--- src/rtl/spi_pkg.sv ---
// Shared SPI definitions: FSM state encoding, frame size and default timing.
package spi_pkg;

  typedef enum logic [2:0] {
    IDLE,
    SETUP,
    LOW,
    HIGH,
    WAIT_NEXT,
    HOLD,
    GAP
  } spi_state_e;

  localparam int SPI_BITS       = 8;
  localparam int BIT_W          = $clog2(SPI_BITS);
  localparam int CNT_W          = 8;

  localparam int DEF_CLK_DIV    = 8;
  localparam int DEF_CS_SETUP   = 4;
  localparam int DEF_CS_HOLD    = 4;
  localparam int DEF_CS_GAP     = 4;

  // A phase lasting N cycles is loaded with N-1 and ends on the zero count.
  function automatic logic [CNT_W-1:0] cnt_load(input int cycles);
    return CNT_W'(cycles - 1);
  endfunction

endpackage

--- src/rtl/spi_clk_gen.sv ---
// Phase timer: loadable 8-bit down-counter, tick on terminal count while enabled.
// Load takes priority over counting; holds at zero once expired.
module spi_clk_gen
  import spi_pkg::*;
(
  input  logic             system_clk,
  input  logic             system_rst_n,
  input  logic             load_i,
  input  logic [CNT_W-1:0] load_val_i,
  input  logic             en_i,
  output logic             tick_o
);

  logic [CNT_W-1:0] cnt_q;

  always_ff @(posedge system_clk or negedge system_rst_n) begin
    if (!system_rst_n) begin
      cnt_q <= '0;
    end else if (load_i) begin
      cnt_q <= load_val_i;
    end else if (en_i && (cnt_q != '0)) begin
      cnt_q <= cnt_q - 1'b1;
    end
  end

  assign tick_o = en_i && (cnt_q == '0);

endmodule

--- src/rtl/spi_master.sv ---
// Mode-0 SPI master, MSB first; done arrives 1+CS_SETUP+16*CLK_DIV cycles after accept.
// start is only taken in IDLE or WAIT_NEXT; anything else is dropped, never queued.
module spi_master
  import spi_pkg::*;
#(
  parameter int CLK_DIV  = DEF_CLK_DIV,
  parameter int CS_SETUP = DEF_CS_SETUP,
  parameter int CS_HOLD  = DEF_CS_HOLD,
  parameter int CS_GAP   = DEF_CS_GAP
) (
  input  logic                system_clk,
  input  logic                system_rst_n,
  input  logic                start,
  input  logic [SPI_BITS-1:0] tx_data,
  input  logic                keep_cs,
  output logic                busy,
  output logic                done,
  output logic [SPI_BITS-1:0] rx_data,
  output logic                spi_clk,
  output logic                spi_cs,
  output logic                mosi,
  input  logic                miso
);

  if (CLK_DIV < 6 || CLK_DIV > 255 || CS_SETUP < 1 || CS_SETUP > 255 ||
      CS_HOLD < 1 || CS_HOLD > 255 || CS_GAP < 1 || CS_GAP > 255) begin : g_bad_param
    $error("spi_master: timing parameter out of range");
  end

  localparam logic [CNT_W-1:0] DIV_LD   = cnt_load(CLK_DIV);
  localparam logic [CNT_W-1:0] SETUP_LD = cnt_load(CS_SETUP);
  localparam logic [CNT_W-1:0] HOLD_LD  = cnt_load(CS_HOLD);
  localparam logic [CNT_W-1:0] GAP_LD   = cnt_load(CS_GAP);

  spi_state_e            state_q;
  logic [SPI_BITS-2:0]   tx_sh_q;
  logic [SPI_BITS-1:0]   rx_sh_q;
  logic [SPI_BITS-1:0]   rx_data_q;
  logic [BIT_W-1:0]      bit_cnt_q;
  logic                  busy_q;
  logic                  done_q;
  logic                  sclk_q;
  logic                  cs_q;
  logic                  mosi_q;

  logic                  tick;
  logic                  cnt_ld;
  logic                  cnt_en;
  logic [CNT_W-1:0]      cnt_ld_val;
  logic                  last_bit;

  assign last_bit = (bit_cnt_q == BIT_W'(SPI_BITS - 1));

  // Timer reload mirrors the FSM transitions so each new phase starts full.
  always_comb begin
    cnt_ld     = 1'b0;
    cnt_en     = 1'b0;
    cnt_ld_val = DIV_LD;
    case (state_q)
      IDLE: begin
        cnt_ld     = start;
        cnt_ld_val = SETUP_LD;
      end
      SETUP, LOW: begin
        cnt_en = 1'b1;
        cnt_ld = tick;
      end
      HIGH: begin
        cnt_en = 1'b1;
        cnt_ld = tick;
        if (last_bit && !keep_cs) cnt_ld_val = HOLD_LD;
      end
      WAIT_NEXT: begin
        cnt_ld = !done_q && (start || !keep_cs);
        if (!start) cnt_ld_val = HOLD_LD;
      end
      HOLD: begin
        cnt_en     = 1'b1;
        cnt_ld     = tick;
        cnt_ld_val = GAP_LD;
      end
      GAP: cnt_en = 1'b1;
      default: ;
    endcase
  end

  spi_clk_gen u_clk_gen (
    .system_clk   (system_clk),
    .system_rst_n (system_rst_n),
    .load_i       (cnt_ld),
    .load_val_i   (cnt_ld_val),
    .en_i         (cnt_en),
    .tick_o       (tick)
  );

  always_ff @(posedge system_clk or negedge system_rst_n) begin
    if (!system_rst_n) begin
      state_q   <= IDLE;
      tx_sh_q   <= '0;
      rx_sh_q   <= '0;
      rx_data_q <= '0;
      bit_cnt_q <= '0;
      busy_q    <= 1'b0;
      done_q    <= 1'b0;
      sclk_q    <= 1'b0;
      cs_q      <= 1'b1;
      mosi_q    <= 1'b0;
    end else begin
      done_q <= 1'b0;
      case (state_q)
        IDLE: begin
          if (start) begin
            state_q   <= SETUP;
            tx_sh_q   <= tx_data[SPI_BITS-2:0];
            mosi_q    <= tx_data[SPI_BITS-1];
            bit_cnt_q <= '0;
            busy_q    <= 1'b1;
            cs_q      <= 1'b0;
          end
        end
        SETUP: begin
          if (tick) state_q <= LOW;
        end
        LOW: begin
          if (tick) begin
            state_q <= HIGH;
            sclk_q  <= 1'b1;
            rx_sh_q <= {rx_sh_q[SPI_BITS-2:0], miso};
          end
        end
        HIGH: begin
          if (tick) begin
            sclk_q    <= 1'b0;
            bit_cnt_q <= bit_cnt_q + 1'b1;
            if (last_bit) begin
              mosi_q    <= 1'b0;
              done_q    <= 1'b1;
              rx_data_q <= rx_sh_q;
              state_q   <= keep_cs ? WAIT_NEXT : HOLD;
            end else begin
              mosi_q  <= tx_sh_q[SPI_BITS-2];
              tx_sh_q <= {tx_sh_q[SPI_BITS-3:0], 1'b0};
              state_q <= LOW;
            end
          end
        end
        WAIT_NEXT: begin
          // The done cycle itself is not an opportunity to chain the next byte.
          if (!done_q) begin
            if (start) begin
              tx_sh_q <= tx_data[SPI_BITS-2:0];
              mosi_q  <= tx_data[SPI_BITS-1];
              state_q <= LOW;
            end else if (!keep_cs) begin
              state_q <= HOLD;
            end
          end
        end
        HOLD: begin
          if (tick) begin
            cs_q    <= 1'b1;
            state_q <= GAP;
          end
        end
        GAP: begin
          if (tick) begin
            busy_q  <= 1'b0;
            state_q <= IDLE;
          end
        end
        default: state_q <= IDLE;
      endcase
    end
  end

  assign busy    = busy_q;
  assign done    = done_q;
  assign rx_data = rx_data_q;
  assign spi_clk = sclk_q;
  assign spi_cs  = cs_q;
  assign mosi    = mosi_q;

endmodule

--- config.mk ---
export PLATFORM = ihp-sg13g2
export DESIGN_NAME = spi_master
export DESIGN_NICKNAME = d
export VERILOG_FILES = /design/src/rtl/spi_pkg.sv /design/src/rtl/spi_clk_gen.sv /design/src/rtl/spi_master.sv
export SDC_FILE = /design/constraint.sdc
export NUM_CORES = 1
export LEC_CHECK = 0
export BUFFER_PORTS_ARGS = -buffer_cell sg13g2_buf_2
export CAP_MARGIN = 30
export CORE_AREA = 20 20 113 116
export CTS_CLUSTER_SIZE = 8
export DETAILED_ROUTE_END_ITERATION = 10
export DIE_AREA = 0 0 133 136
export PLACE_DENSITY = 0.66
export SETUP_SLACK_MARGIN = 0.3
export SLEW_MARGIN = 25
export SYNTH_ARGS = -nofsm -noshare
export SYNTH_HDL_FRONTEND = slang
export SYNTH_SLANG_ARGS = --single-unit
--- constraint.sdc ---
create_clock -name system_clk -period 1.81 [get_ports system_clk]
set_input_delay 0.2715 -clock system_clk [delete_from_list [all_inputs] [get_ports system_clk]]
set_output_delay 0.2715 -clock system_clk [all_outputs]
set_load 0.01 [all_outputs]
# [Yosys cells after proc, flatten, opt, wreduce, memory -nomap -nowiden]
# Cells that the tools add are included.
[totals] inputBits=13 regBits=42 output_inout_bits=13 word_cells=99
[op_classes] eq_ne=16 reduce_logical=28 n_addsub=2 n_mux=42
[op_table] cell="two-way mux 3 bit" count=14
[op_table] cell="two-way mux 7 bit" count=4
[op_table] cell="case mux 3 bit (7 select lines)" count=1
[op_table] cell="case mux 7 bit (3 select lines)" count=1
[op_table] cell="AND reduction 3 bit" count=6
[op_table] cell="two-way mux 8 bit" count=2
[op_table] cell="two-way mux 1 bit" count=13
[op_table] cell="== test 3 bit, second input constant" count=4
[op_table] cell="!= test 2 x 1 -> 1 bit, second input constant" count=5
[op_table] cell="nonzero test 2 bit" count=5
[op_table] cell="case mux 3 bit (3 select lines)" count=1
[op_table] cell="logical NOT 8 bit" count=1
[op_table] cell="AND reduction 8 bit" count=1
[op_table] cell="nonzero test 8 bit" count=1
[op_table] cell="subtractor 8 x 1 -> 8 bit, second input constant" count=1
[op_table] cell="== test 3 x 2 -> 1 bit, second input constant" count=2
[op_table] cell="!= test 2 bit, second input constant" count=3
[op_table] cell="case mux 1 bit (2 select lines)" count=3
[op_table] cell="case mux 1 bit (3 select lines)" count=2
[op_table] cell="case mux 3 bit (2 select lines)" count=1
[op_table] cell="OR reduction 5 bit" count=1
[op_table] cell="logical AND 1 bit" count=4
[op_table] cell="AND reduction 4 bit" count=1
[op_table] cell="OR reduction 4 bit" count=1
[op_table] cell="other kinds (9)" count=10

# [Depth between registers and ports, before layout]
# Gate-level depths: netlist of the first run.
[logic_depth] ltp_word=6 ltp_mapped=7 ltp_nobuf=5

# [Cells and area by module]
# From an unflattened synthesis of the first run, not the netlist that was laid out.
[unflattened] cells_unflattened=215 hier_area_um2=3891.4
[by_module_without_submodules] mod="spi_master" area_each_um2=3011.6 seq_area_each_um2=1665.6 instances=1 cells_per_inst=163
[by_module_without_submodules] mod="spi_clk_gen" area_each_um2=879.8 seq_area_each_um2=391.9 instances=1 cells_per_inst=52

# [Worst setup path after synthesis of the first run]
# OpenSTA, ideal clock, no wires.
[synth_path] path_type="register -> register" from="register u_clk_gen.cnt_q[5]" to="register tx_sh_q[1]" n_path_buf=1 required_time_ns=1.688 path_stages_with_launch=7 arrival_ns=1.046 setup_ns=0.122 synth_period_minus_slack_ns=1.167 slack_ns=0.643 path_cell_list="dfrbpq_1 nor4_2 and2_1 buf_2 a21oi_2 nor2_2 mux2_1"
[synth_between] elab_chain_len=4
[synth_lines] element="start: declaration" line_no="spi_clk_gen.sv:14" rtl="logic [CNT_W-1:0] cnt_q;"
[synth_lines] element="start signal: assignment" line_no="spi_clk_gen.sv:20" rtl="cnt_q <= load_val_i;"
[synth_lines] element="start signal: assignment" line_no="spi_clk_gen.sv:22" rtl="cnt_q <= cnt_q - 1'b1;"
[synth_lines] element="logical NOT 8 bit" line_no="spi_clk_gen.sv:26" rtl="assign tick_o = en_i && (cnt_q == '0);"
[synth_lines] element="logical AND 1 bit" line_no="spi_clk_gen.sv:26"
[synth_lines] element="!= test 2 x 1 -> 1 bit (no source line)"
[synth_lines] element="AND reduction 4 bit (no source line)"
[synth_lines] element="end signal: assignment" line_no="spi_master.sv:114" rtl="tx_sh_q <= tx_data[SPI_BITS-2:0];"
[synth_lines] element="end signal: assignment" line_no="spi_master.sv:142" rtl="tx_sh_q <= {tx_sh_q[SPI_BITS-3:0], 1'b0};"
[synth_lines] element="end signal: assignment" line_no="spi_master.sv:151" rtl="tx_sh_q <= tx_data[SPI_BITS-2:0];"
[synth_lines] element="end: declaration" line_no="spi_master.sv:36" rtl="logic [SPI_BITS-2:0] tx_sh_q;"
# Every way passes these cells.
# A chain may end at the register's enable or synchronous reset.

# [Worst setup path after layout of the first run]
[layout_path] from="register u_clk_gen.cnt_q[0]" to="register tx_sh_q[5]"
# Same word-level chain as after synthesis.

==> impl_metrics.tcl, run 1 <==
set metrics [dict create \
    core_um2 8400 \
    cts_htree_levels 3 \
    critical_path_class "flip-flop to flip-flop" \
    antenna_left 0 \
    grt_max_degree 9 \
    hold_depth 3 \
    groute.usage.overall_pct 4.72 \
    grt_pass1_vias 1571 \
    cts_hold_buf 0 \
    syn_avg_cell_area_um2 19.2 \
    cts_tree "done" \
    dp_hpwl_um 4460 \
    synth-seq-area-share_pct 54.9 \
    numCtsBuffers 9 \
    skew_ns 0.00350 \
    path_cells "nor4_2, and2_1, a21oi_2, nor2_2, mux2_1" \
    yosys_register_bits 42 \
    cpPeakStageDelay_ns 0.25 \
    power_density_nw_per_um2 607 \
    end_kind "flip-flop" \
    grt-ovfl-total 0 \
    finalCritPeriodShare_pct 73.3 \
    slew_viol_final 0 \
    grt_pass1_wl_um 9320 \
    drc 0 \
    max-slew-margin-rel_pct 80.9 \
    regToRegSetupSlack_ns 0.48 \
    taps 0 \
    rr_worst_depth 5 \
    cts_resized 0 \
    clkLatencyLatePin_ns 0.23 \
    layout-drive-gt1-share_pct 17.4 \
    rsz0062_at_grt "false" \
    synth_cell_types 29 \
    drt-total-wl_um 5820 \
    drt_iter0_markers 84 \
    fin_crit_ns 1.33 \
    arrival_ns 1.44 \
    drv_fanout 0 \
    fin_nets 251 \
    clk_pin_slew_worst_paths_ns 0.04 \
    power.leakage_nw 286 \
    place.port_buffers 25 \
    root_buffer "buf_4" \
    cp_max_fo 8 \
    setup_tns_ns 0 \
    fill_cells 478 \
    syn_to_final_growth_pct 11.4 \
    cts_setup_buffers 0 \
    status "finished, final reports clean" \
    worstPathRequired_ns 1.92 \
    drv_cap 0 \
    path_buf_inv 0 \
    netlist_instances 195 \
    fmax_mhz 754 \
    drtPass1Iterations 4 \
    via_count 1521 \
    cp_slowest_cell "and2_1" \
    crit_path_start_kind "flip-flop" \
    cts.sinks 42 \
    vias_per_cell 6.29 \
    hold_viol 0 \
    hp-start "tx_data[0]" \
    synth_nets 208 \
    fin_ws_ns 0.483 \
    hold_end "tx_sh_q[0]" \
    ys_warn_count 1 \
    reg2reg_to "tx_sh_q[5]" \
    worst_slew_pin_slew_ns 0.479 \
    r2r_start "u_clk_gen.cnt_q[0]" \
    syn-cell-area_um2 3740 \
    hp-class "primary input to flip-flop" \
    post-place-ws_ns 0.365 \
    setup_viol 0 \
    cpLargestDelayFamily "simple AND/OR/NAND/NOR gates" \
    wl_per_cell_um 24.1 \
    io_pins 26 \
    dieArea_um2 18100 \
    ir_worst_vdd_v 0.00492 \
    diodes 0 \
    die_w_um 133 \
    antenna_found_initial 0 \
    rows 24 \
    clockBufferDepth 2 \
    place_congestion 0.492 \
    initial_core_util_pct 44.6 \
    die_h_um 136 \
]
[area by class of cell]
cell class,instances,area [µm²],share of cell area (%)
clock buffers,9,131,3.13
clock inverters,6,32.7,0.783
inverters,10,54.4,1.30
multi-input cells,135,1560,37.4
flip-flops and latches,42,2060,49.3
repair buffers,40,336,8.05
[Yosys cell counts, drive strengths merged]
cell type / count / area [µm²]
dfrbpq: 42 / 2060
mux2: 29 / 526
o21ai: 24 / 218
a21oi: 13 / 123
nor2: 13 / 98.0
nand2: 11 / 83.5
inv: 10 / 54.4
buf: 8 / 72.6
nand2b: 8 / 78.0
nor3: 7 / 78.0
a21o: 5 / 63.5
and2: 5 / 45.4
a221oi: 4 / 58.1
nor4: 4 / 65.3
nor2b: 3 / 27.2
or2: 3 / 27.2
a22oi: 2 / 21.7
nand3: 1 / 9.07
nand3b: 1 / 12.7
nand4: 1 / 10.9
or4: 1 / 14.5
[kinds of logic (layout without fill, tap and decap cells)]
| group | Yosys count | after routing | synth area share (%) |
|---|---|---|---|
| flops | 42 | 42 | 54.9 |
| buf+inv | 18 | 65 | 3.39 |
| compound gates | 48 | 48 | 12.9 |
| simple gates | 58 | 58 | 14.7 |
| mux | 29 | 29 | 14.1 |
[tightest hold or removal path: stages]
cell     delay, ns
buf_2         0.06
nand2_1       0.03
o21ai_1       0.04
[sequential cells by signal (all words and copies together) (netlist names)]
register / flops
rx_data: 8
rx_sh_q: 8
u_clk_gen.cnt_q: 8
tx_sh_q: 7
bit_cnt_q: 3
state_q: 3
busy: 1
done: 1
mosi: 1
spi_clk: 1
spi_cs: 1
[cells in the final DEF (no fill, tap or decap)]
| cell type | netlist | final |
|---|---|---|
| a22oi_1 | 2 | 2 |
| buf_4 | 1 | 9 |
| nor2_1 | 12 | 12 |
| nor2b_1 | 3 | 3 |
| buf_1 | 3 | 15 |
| nand4_1 | 1 | 1 |
| buf_2 | 4 | 25 |
| nand3_1 | 1 | 1 |
| nand2_2 | 1 | 1 |
| a221oi_1 | 4 | 4 |
| a21oi_2 | 1 | 1 |
| and2_1 | 5 | 5 |
| nand3b_1 | 1 | 1 |
| nor2_2 | 1 | 1 |
| o21ai_1 | 24 | 24 |
| inv_1 | 10 | 16 |
| nand2_1 | 10 | 10 |
| dfrbpq_1 | 42 | 42 |
| a21oi_1 | 12 | 12 |
| mux2_1 | 29 | 29 |
| nor4_1 | 2 | 2 |
| or2_1 | 3 | 3 |
| or4_1 | 1 | 1 |
| a21o_1 | 5 | 5 |
| nand2b_2 | 1 | 1 |
| nor3_2 | 2 | 2 |
| nor4_2 | 2 | 2 |
| nor3_1 | 5 | 5 |
| nand2b_1 | 7 | 7 |
[per-layer routing]
metal   share of wire, %  vias to the layer above  wire, µm  track usage (%)
Metal1                 -                      813         -                -
Metal2                51                      702      2970             11.3
Metal3                48                        6      2810             8.05
Metal4              0.67                        0        39                0
Metal5                 0                        -         0                0
[how the worst max path moves through the flow]
stage	startpoint	endpoint	cells past startpoint
after global routing	state_q[0]	tx_sh_q[4]	5
after CTS	u_clk_gen.cnt_q[5]	tx_sh_q[5]	5
after detailed placement	keep_cs	u_clk_gen.cnt_q[3]	7
final	u_clk_gen.cnt_q[0]	tx_sh_q[5]	5
after global placement	keep_cs	u_clk_gen.cnt_q[3]	7
after floorplan	u_clk_gen.cnt_q[5]	tx_sh_q[1]	6
[per-stage QoR]
step	std cells	hold WS (ns)	instance area, µm²	power [mW]	util, %
after detailed placement	227	0.280	4010	2.14	47.7
after global routing	242	0.202	4170	2.65	49.6
after global placement	227	0.280	4010	2.13	47.7
final	242	0.213	4170	2.53	49.6
after CTS	242	0.211	4170	2.55	49.6
after floorplan	195	0.262	3740	2.02	-
[power by group]
group          switching (mW)  internal [mW]
registers               0.118           1.54
clock network           0.211          0.192
logic                   0.232          0.240
No activity file was read; power rests on OpenSTA's default activity.
==> inputs of run 2 (changes only) <==
- ABC_AREA: unset -> 1
- PLACE_DENSITY: 0.66 -> 0.69
- clock period: 1.81 -> 1.1 ns (I/O delays scaled with it)
==> impl_metrics.tcl, run 2 <==
set metrics [dict create \
    status "finished with violations" \
    failed_checks "negative setup slack" \
    numCtsBuffers 9 \
    yosysMostFrequentCell "nand2_1" \
    post-place-ws_ns -0.183 \
    rows 24 \
    initial_core_util_pct 44.7 \
    syn_to_final_growth_pct 32.3 \
    drc 0 \
    max-slew-margin-rel_pct 91.5 \
    synth_flop_cell "dfrbpq_1" \
    synth_cell_types 24 \
    fin_ws_ns -0.168 \
    drt-total-wl_um 6810 \
    cpPeakStageDelay_ns 0.19 \
    cp_slowest_cell "dfrbpq_2" \
    taps 0 \
    hp-class "primary input to flip-flop" \
    finalCritPeriodShare_pct 115 \
    critical_path_class "flip-flop to flip-flop" \
    place_congestion 0.490 \
    dp_hpwl_um 5250 \
    drtPass1Iterations 4 \
    crit_path_start_kind "flip-flop" \
    die_w_um 133 \
    synth_nets 259 \
    multi_input_area_um2 1590 \
    cts.sinks 42 \
    yosysTopAreaCell "dfrbpq_1" \
    grt_max_degree 9 \
    dieArea_um2 18100 \
    fin_nets 370 \
    vias_per_cell 5.36 \
    wl_per_cell_um 18.9 \
    final_common_cell "buf_1" \
    worst_slew_pin_slew_ns 0.213 \
    worstPathRequired_ns 1.20 \
    ir_worst_vdd_v 0.0139 \
    diodes 0 \
    power.leakage_nw 244 \
    hold_viol 0 \
    yosys_register_bits 42 \
    die_h_um 136 \
    antenna_left 0 \
    path_cells "nor2_2, nand4_1, nor3_2, buf_2, nand3_1, nand2_2, nor2_2, buf_8, nor2_2, nand2_1, o21ai_1" \
    yosysTopAreaCellShare_pct 54.8 \
    clk_pin_slew_worst_paths_ns 0.05 \
    arrival_ns 1.37 \
    end_kind "flip-flop" \
    drt_iter0_markers 72 \
    synth_common_cells "43 x nand2_1, 42 x dfrbpq_1, 33 x inv_1, 31 x a21oi_1, 24 x nor2_1" \
    wl_metal3_um 2990 \
    drv_fanout 0 \
    ys_warn_count 1 \
    antenna_found_initial 0 \
    wl_metal4_um 176 \
    rr_worst_depth 11 \
    clkLatencyLatePin_ns 0.23 \
    fin_cells 361 \
    fin_crit_ns 1.27 \
    grt_pass1_wl_um 11400 \
    hold_depth 3 \
    cts_hold_buf 0 \
    place.port_buffers 25 \
    final_cell_mix "61 x buf_1, 40 x dfrbpq_1, 39 x nand2_1" \
    core_um2 8400 \
    cp_max_fo 3 \
    post-route-cell-area_um2 4970 \
    wirelength_metal2_um 3640 \
    synth-seq-area-share_pct 54.8 \
    fill_cells 455 \
    drv_cap 0 \
    root_buffer "buf_4" \
    syn-cell-area_um2 3760 \
    dpl-instance-area_um2 4510 \
    cts_tree "done" \
    groute.usage.overall_pct 5.67 \
    hold_ws_ns 0.115 \
    cts_htree_levels 3 \
    cp_common_cell "nor2_2" \
    ys_top_cells_by_area "dfrbpq_1 55%, nand2_1 8.3%, a21oi_1 7.5%" \
    skew_ns 0.0104 \
    slew_viol_final 0 \
    netlist_instances 246 \
    dp.cells 331 \
    rsz0062_at_grt "true" \
    clockBufferDepth 2 \
    layout-drive-gt1-share_pct 24.7 \
    setup_viol 39 \
    io_pins 26 \
    grt_pass1_vias 2020 \
    power_density_nw_per_um2 1120 \
    grt-ovfl-total 0 \
    fmax_mhz 789 \
    seq_area_um2 2060 \
    via_count 1934 \
    syn_avg_cell_area_um2 15.3 \
]
## run 2: layer usage
layer   share of wire, %  GRT usage (%)
Metal2                54           14.3
Metal3                44           8.92
Metal4               2.6          0.243
Metal5             0.044              0
## run 2: critical path, delay by kind of cell (launching register included)
kind / cells / cell delay, ns
and+or+nand+nor: 8 / 0.72
DFF: 1 / 0.19
buffers and inverters: 2 / 0.21
AOI/OAI and AO/OA: 1 / 0.04
## run 2: where the power goes
group | internal [mW] | total, mW | switching, mW
clock network | 0.317 | 0.673 | 0.356
logic | 0.985 | 2.13 | 1.15
registers | 2.63 | 2.75 | 0.127
total | 3.93 | 5.56 | 1.63
## run 2: area by class of cell
type / count / share of cell area [%]
Timing Repair Buffer: 104 / 19.4
Clock inverter: 6 / 0.657
Clock buffer: 9 / 2.63
Sequential cell: 42 / 41.5
Inverter: 33 / 3.91
Multi-Input combinational cell: 167 / 31.9
## run 2: final timing paths
kind	start	to	slack, ns
worst max-delay path	u_clk_gen.cnt_q[0]	u_clk_gen.cnt_q[5]	-0.17
worst min-delay path	miso	rx_sh_q[0]	0.12
worst max register to register	u_clk_gen.cnt_q[0]	u_clk_gen.cnt_q[5]	-0.17
worst min register to register	rx_sh_q[2]	rx_sh_q[2]	0.29
max in group asynchronous	system_rst_n	state_q[0]	0.61
min in group asynchronous	system_rst_n	u_clk_gen.cnt_q[5]	0.20
## run 2: repair_timing
item                                    in CTS  in global routing
resized for setup                           26                  6
pin swaps                                    9                  7
endpoints found under the setup margin      43                 43
setup buffers                               13                  2
## run 2: cells by family after synthesis
group	count (synthesis)	share of synthesized area, %
multiplexers	1	0.483
flip-flops	42	54.8
buffers and inverters	37	6.28
AND/OR/NAND/NOR	105	22.8
AO/OA/AOI/OAI	56	13.7
XOR/XNOR	5	1.93
## run 2: stage by stage
step / power [mW] / TNS [ns] / util, %
finish: 5.56 / -4.39 / 59.1
global placement: 4.48 / -2.57 / 53.7
detailed placement: 4.54 / -4.66 / 53.7
CTS: 5.50 / -4.64 / 58.4
global route: 5.90 / -8.73 / 59.1
floorplan: 3.94 / -4.97 / -
==> inputs of run 3 (changes only) <==
- ABC_AREA: 1 -> unset
- BUFFER_PORTS_ARGS: -buffer_cell sg13g2_buf_2 -> unset
- CORE_AREA: 20 20 113 116 -> 20 20 104 107
- DIE_AREA: 0 0 133 136 -> 0 0 124 127
- DONT_BUFFER_PORTS: unset -> 1
- PLACE_DENSITY: 0.69 -> 0.77
==> impl_metrics.tcl, run 3 (same netlist as run 1, synthesis figures left out) <==
set metrics [dict create \
    status "finished with violations" \
    failed_checks "negative setup slack" \
    fmax_mhz 850 \
    critical_path_class "flip-flop to flip-flop" \
    regToRegSetupSlack_ns -0.08 \
    groute.usage.overall_pct 6.37 \
    dieArea_um2 15700 \
    max-slew-margin-rel_pct 90.6 \
    worst_slew_pin_slew_ns 0.237 \
    clkLatencyLatePin_ns 0.23 \
    grt-ovfl-total 0 \
    via_count 1738 \
    taps 0 \
    drv_fanout 0 \
    cts_hold_buf 0 \
    layout-drive-gt1-share_pct 20.2 \
    die_w_um 124 \
    syn_to_final_growth_pct 19.7 \
    place.port_buffers 0 \
    cp_max_fo 4 \
    crit_path_start_kind "flip-flop" \
    rsz0062_at_grt "true" \
    dp_hpwl_um 4870 \
    grt_pass1_vias 1687 \
    skew_ns 0.00515 \
    cpLargestDelayFamily "simple AND/OR/NAND/NOR gates" \
    final_common_cell "buf_1" \
    clk_pin_slew_worst_paths_ns 0.05 \
    dp.cells 225 \
    rows 22 \
    cts_tree "done" \
    fin_ws_ns -0.0772 \
    antenna_left 0 \
    initial_core_util_pct 53.9 \
    arrival_ns 1.28 \
    power_density_nw_per_um2 1000 \
    vias_per_cell 6.74 \
    hp-class "primary input to async pin" \
    rr_worst_depth 8 \
    post-place-ws_ns -0.106 \
    grt_max_degree 43 \
    cts_htree_levels 3 \
    io_pins 26 \
    path_buf_inv 4 \
    power.leakage_nw 187 \
    root_buffer "buf_4" \
    fin_nets 267 \
    slew_viol_final 0 \
    path_cells "nor4_2, and2_2, buf_8, buf_1, buf_8, nand2_2, buf_2, a22oi_1" \
    final_cell_mix "37 x buf_1, 35 x dfrbpq_1, 29 x mux2_1" \
    ir_worst_vdd_v 0.00662 \
    drtPass1Iterations 4 \
    end_kind "flip-flop" \
    clockBufferDepth 2 \
    cpPeakStageDelay_ns 0.20 \
    drv_cap 0 \
    core_um2 6950 \
    diodes 0 \
    finalCritPeriodShare_pct 107 \
    cp_slowest_cell "nor4_2" \
    antenna_found_initial 0 \
    drt_iter0_markers 126 \
    setup_viol 37 \
    fin_crit_ns 1.18 \
    r2r_start "u_clk_gen.cnt_q[5]" \
    worstPathRequired_ns 1.20 \
    wl_per_cell_um 27.8 \
    fin_cells 258 \
    drt-total-wl_um 7180 \
    cts.sinks 42 \
    hold_viol 0 \
    grt_pass1_wl_um 11200 \
    drc 0 \
    reg2reg_to "state_q[1]" \
    fill_cells 318 \
    die_h_um 127 \
    place_congestion 0.508 \
    numCtsBuffers 9 \
    cp_common_cell "buf_8" \
]
## run 3: cell types whose count changed in the layout (fill, tap and decap cells not counted), sizes merged, moves of 15 or more
| cell | previous run | this run |
|---|---|---|
| nand2 | 46 | 11 |
| inv | 39 | 16 |
| a21oi | 31 | 13 |
| mux2 | 1 | 29 |
| nor2 | 28 | 13 |
| buf | 113 | 65 |
## run 3: repair_timing
| action | 4_1_cts | 5_1_grt |
|---|---|---|
| endpoints found under the setup margin | 42 | 42 |
| gates cloned | 0 | 0 |
| setup buffers | 16 | 2 |
| gates resized for setup | 24 | 7 |
| pin swaps | 15 | 6 |
## run 3: worst max-delay path by stage
stage | slack [ns] | from | end | cells after the start
2_1_floorplan | -0.06 | u_clk_gen.cnt_q[0] | tx_sh_q[1] | 6
3_3_place_gp | -0.07 | u_clk_gen.cnt_q[4] | state_q[0] | 6
3_5_place_dp | -0.11 | u_clk_gen.cnt_q[4] | u_clk_gen.cnt_q[2] | 6
4_1_cts | -0.04 | u_clk_gen.cnt_q[7] | u_clk_gen.cnt_q[4] | 7
5_1_grt | -0.13 | u_clk_gen.cnt_q[7] | bit_cnt_q[2] | 6
6_report | -0.08 | u_clk_gen.cnt_q[5] | state_q[1] | 8
## run 3: through the flow
step                setup TNS, ns  power (mW)  utilization (%)  cell area (µm²)  hold slack (ns)
floorplan                  -0.770        3.34                -             3790            0.261
global placement           -0.227        3.55             57.5             4000            0.280
detailed placement          -1.30        3.63             57.5             4000            0.281
CTS                        -0.613        4.44             63.8             4430           0.0337
global route                -3.21        4.68             64.5             4480           0.0278
finish                      -1.22        4.48             64.5             4480           0.0343
## run 3: cell type report
cell class / instances / area [µm²] / share of cell area, %
Clock buffer: 9 / 131 / 2.91
Clock inverter: 6 / 32.7 / 0.729
Inverter: 10 / 56.2 / 1.26
Multi-Input combinational cell: 135 / 1610 / 35.8
Sequential cell: 42 / 2070 / 46.2
Timing Repair Buffer: 56 / 586 / 13.1
## run 3: routing by layer
metal | track usage [%] | vias to the layer above | routed length, µm
Metal3 | 9.21 | 95 | 2990
Metal2 | 17.5 | 796 | 3680
Metal1 | - | 845 | -
Metal4 | 0 | 2 | 508
Metal5 | 0 | - | 2
## run 3: power by group
part           internal, mW  switching [mW]
Sequential             2.54           0.158
Combinational         0.568           0.549
Clock                 0.317           0.351
Total                  3.43            1.06
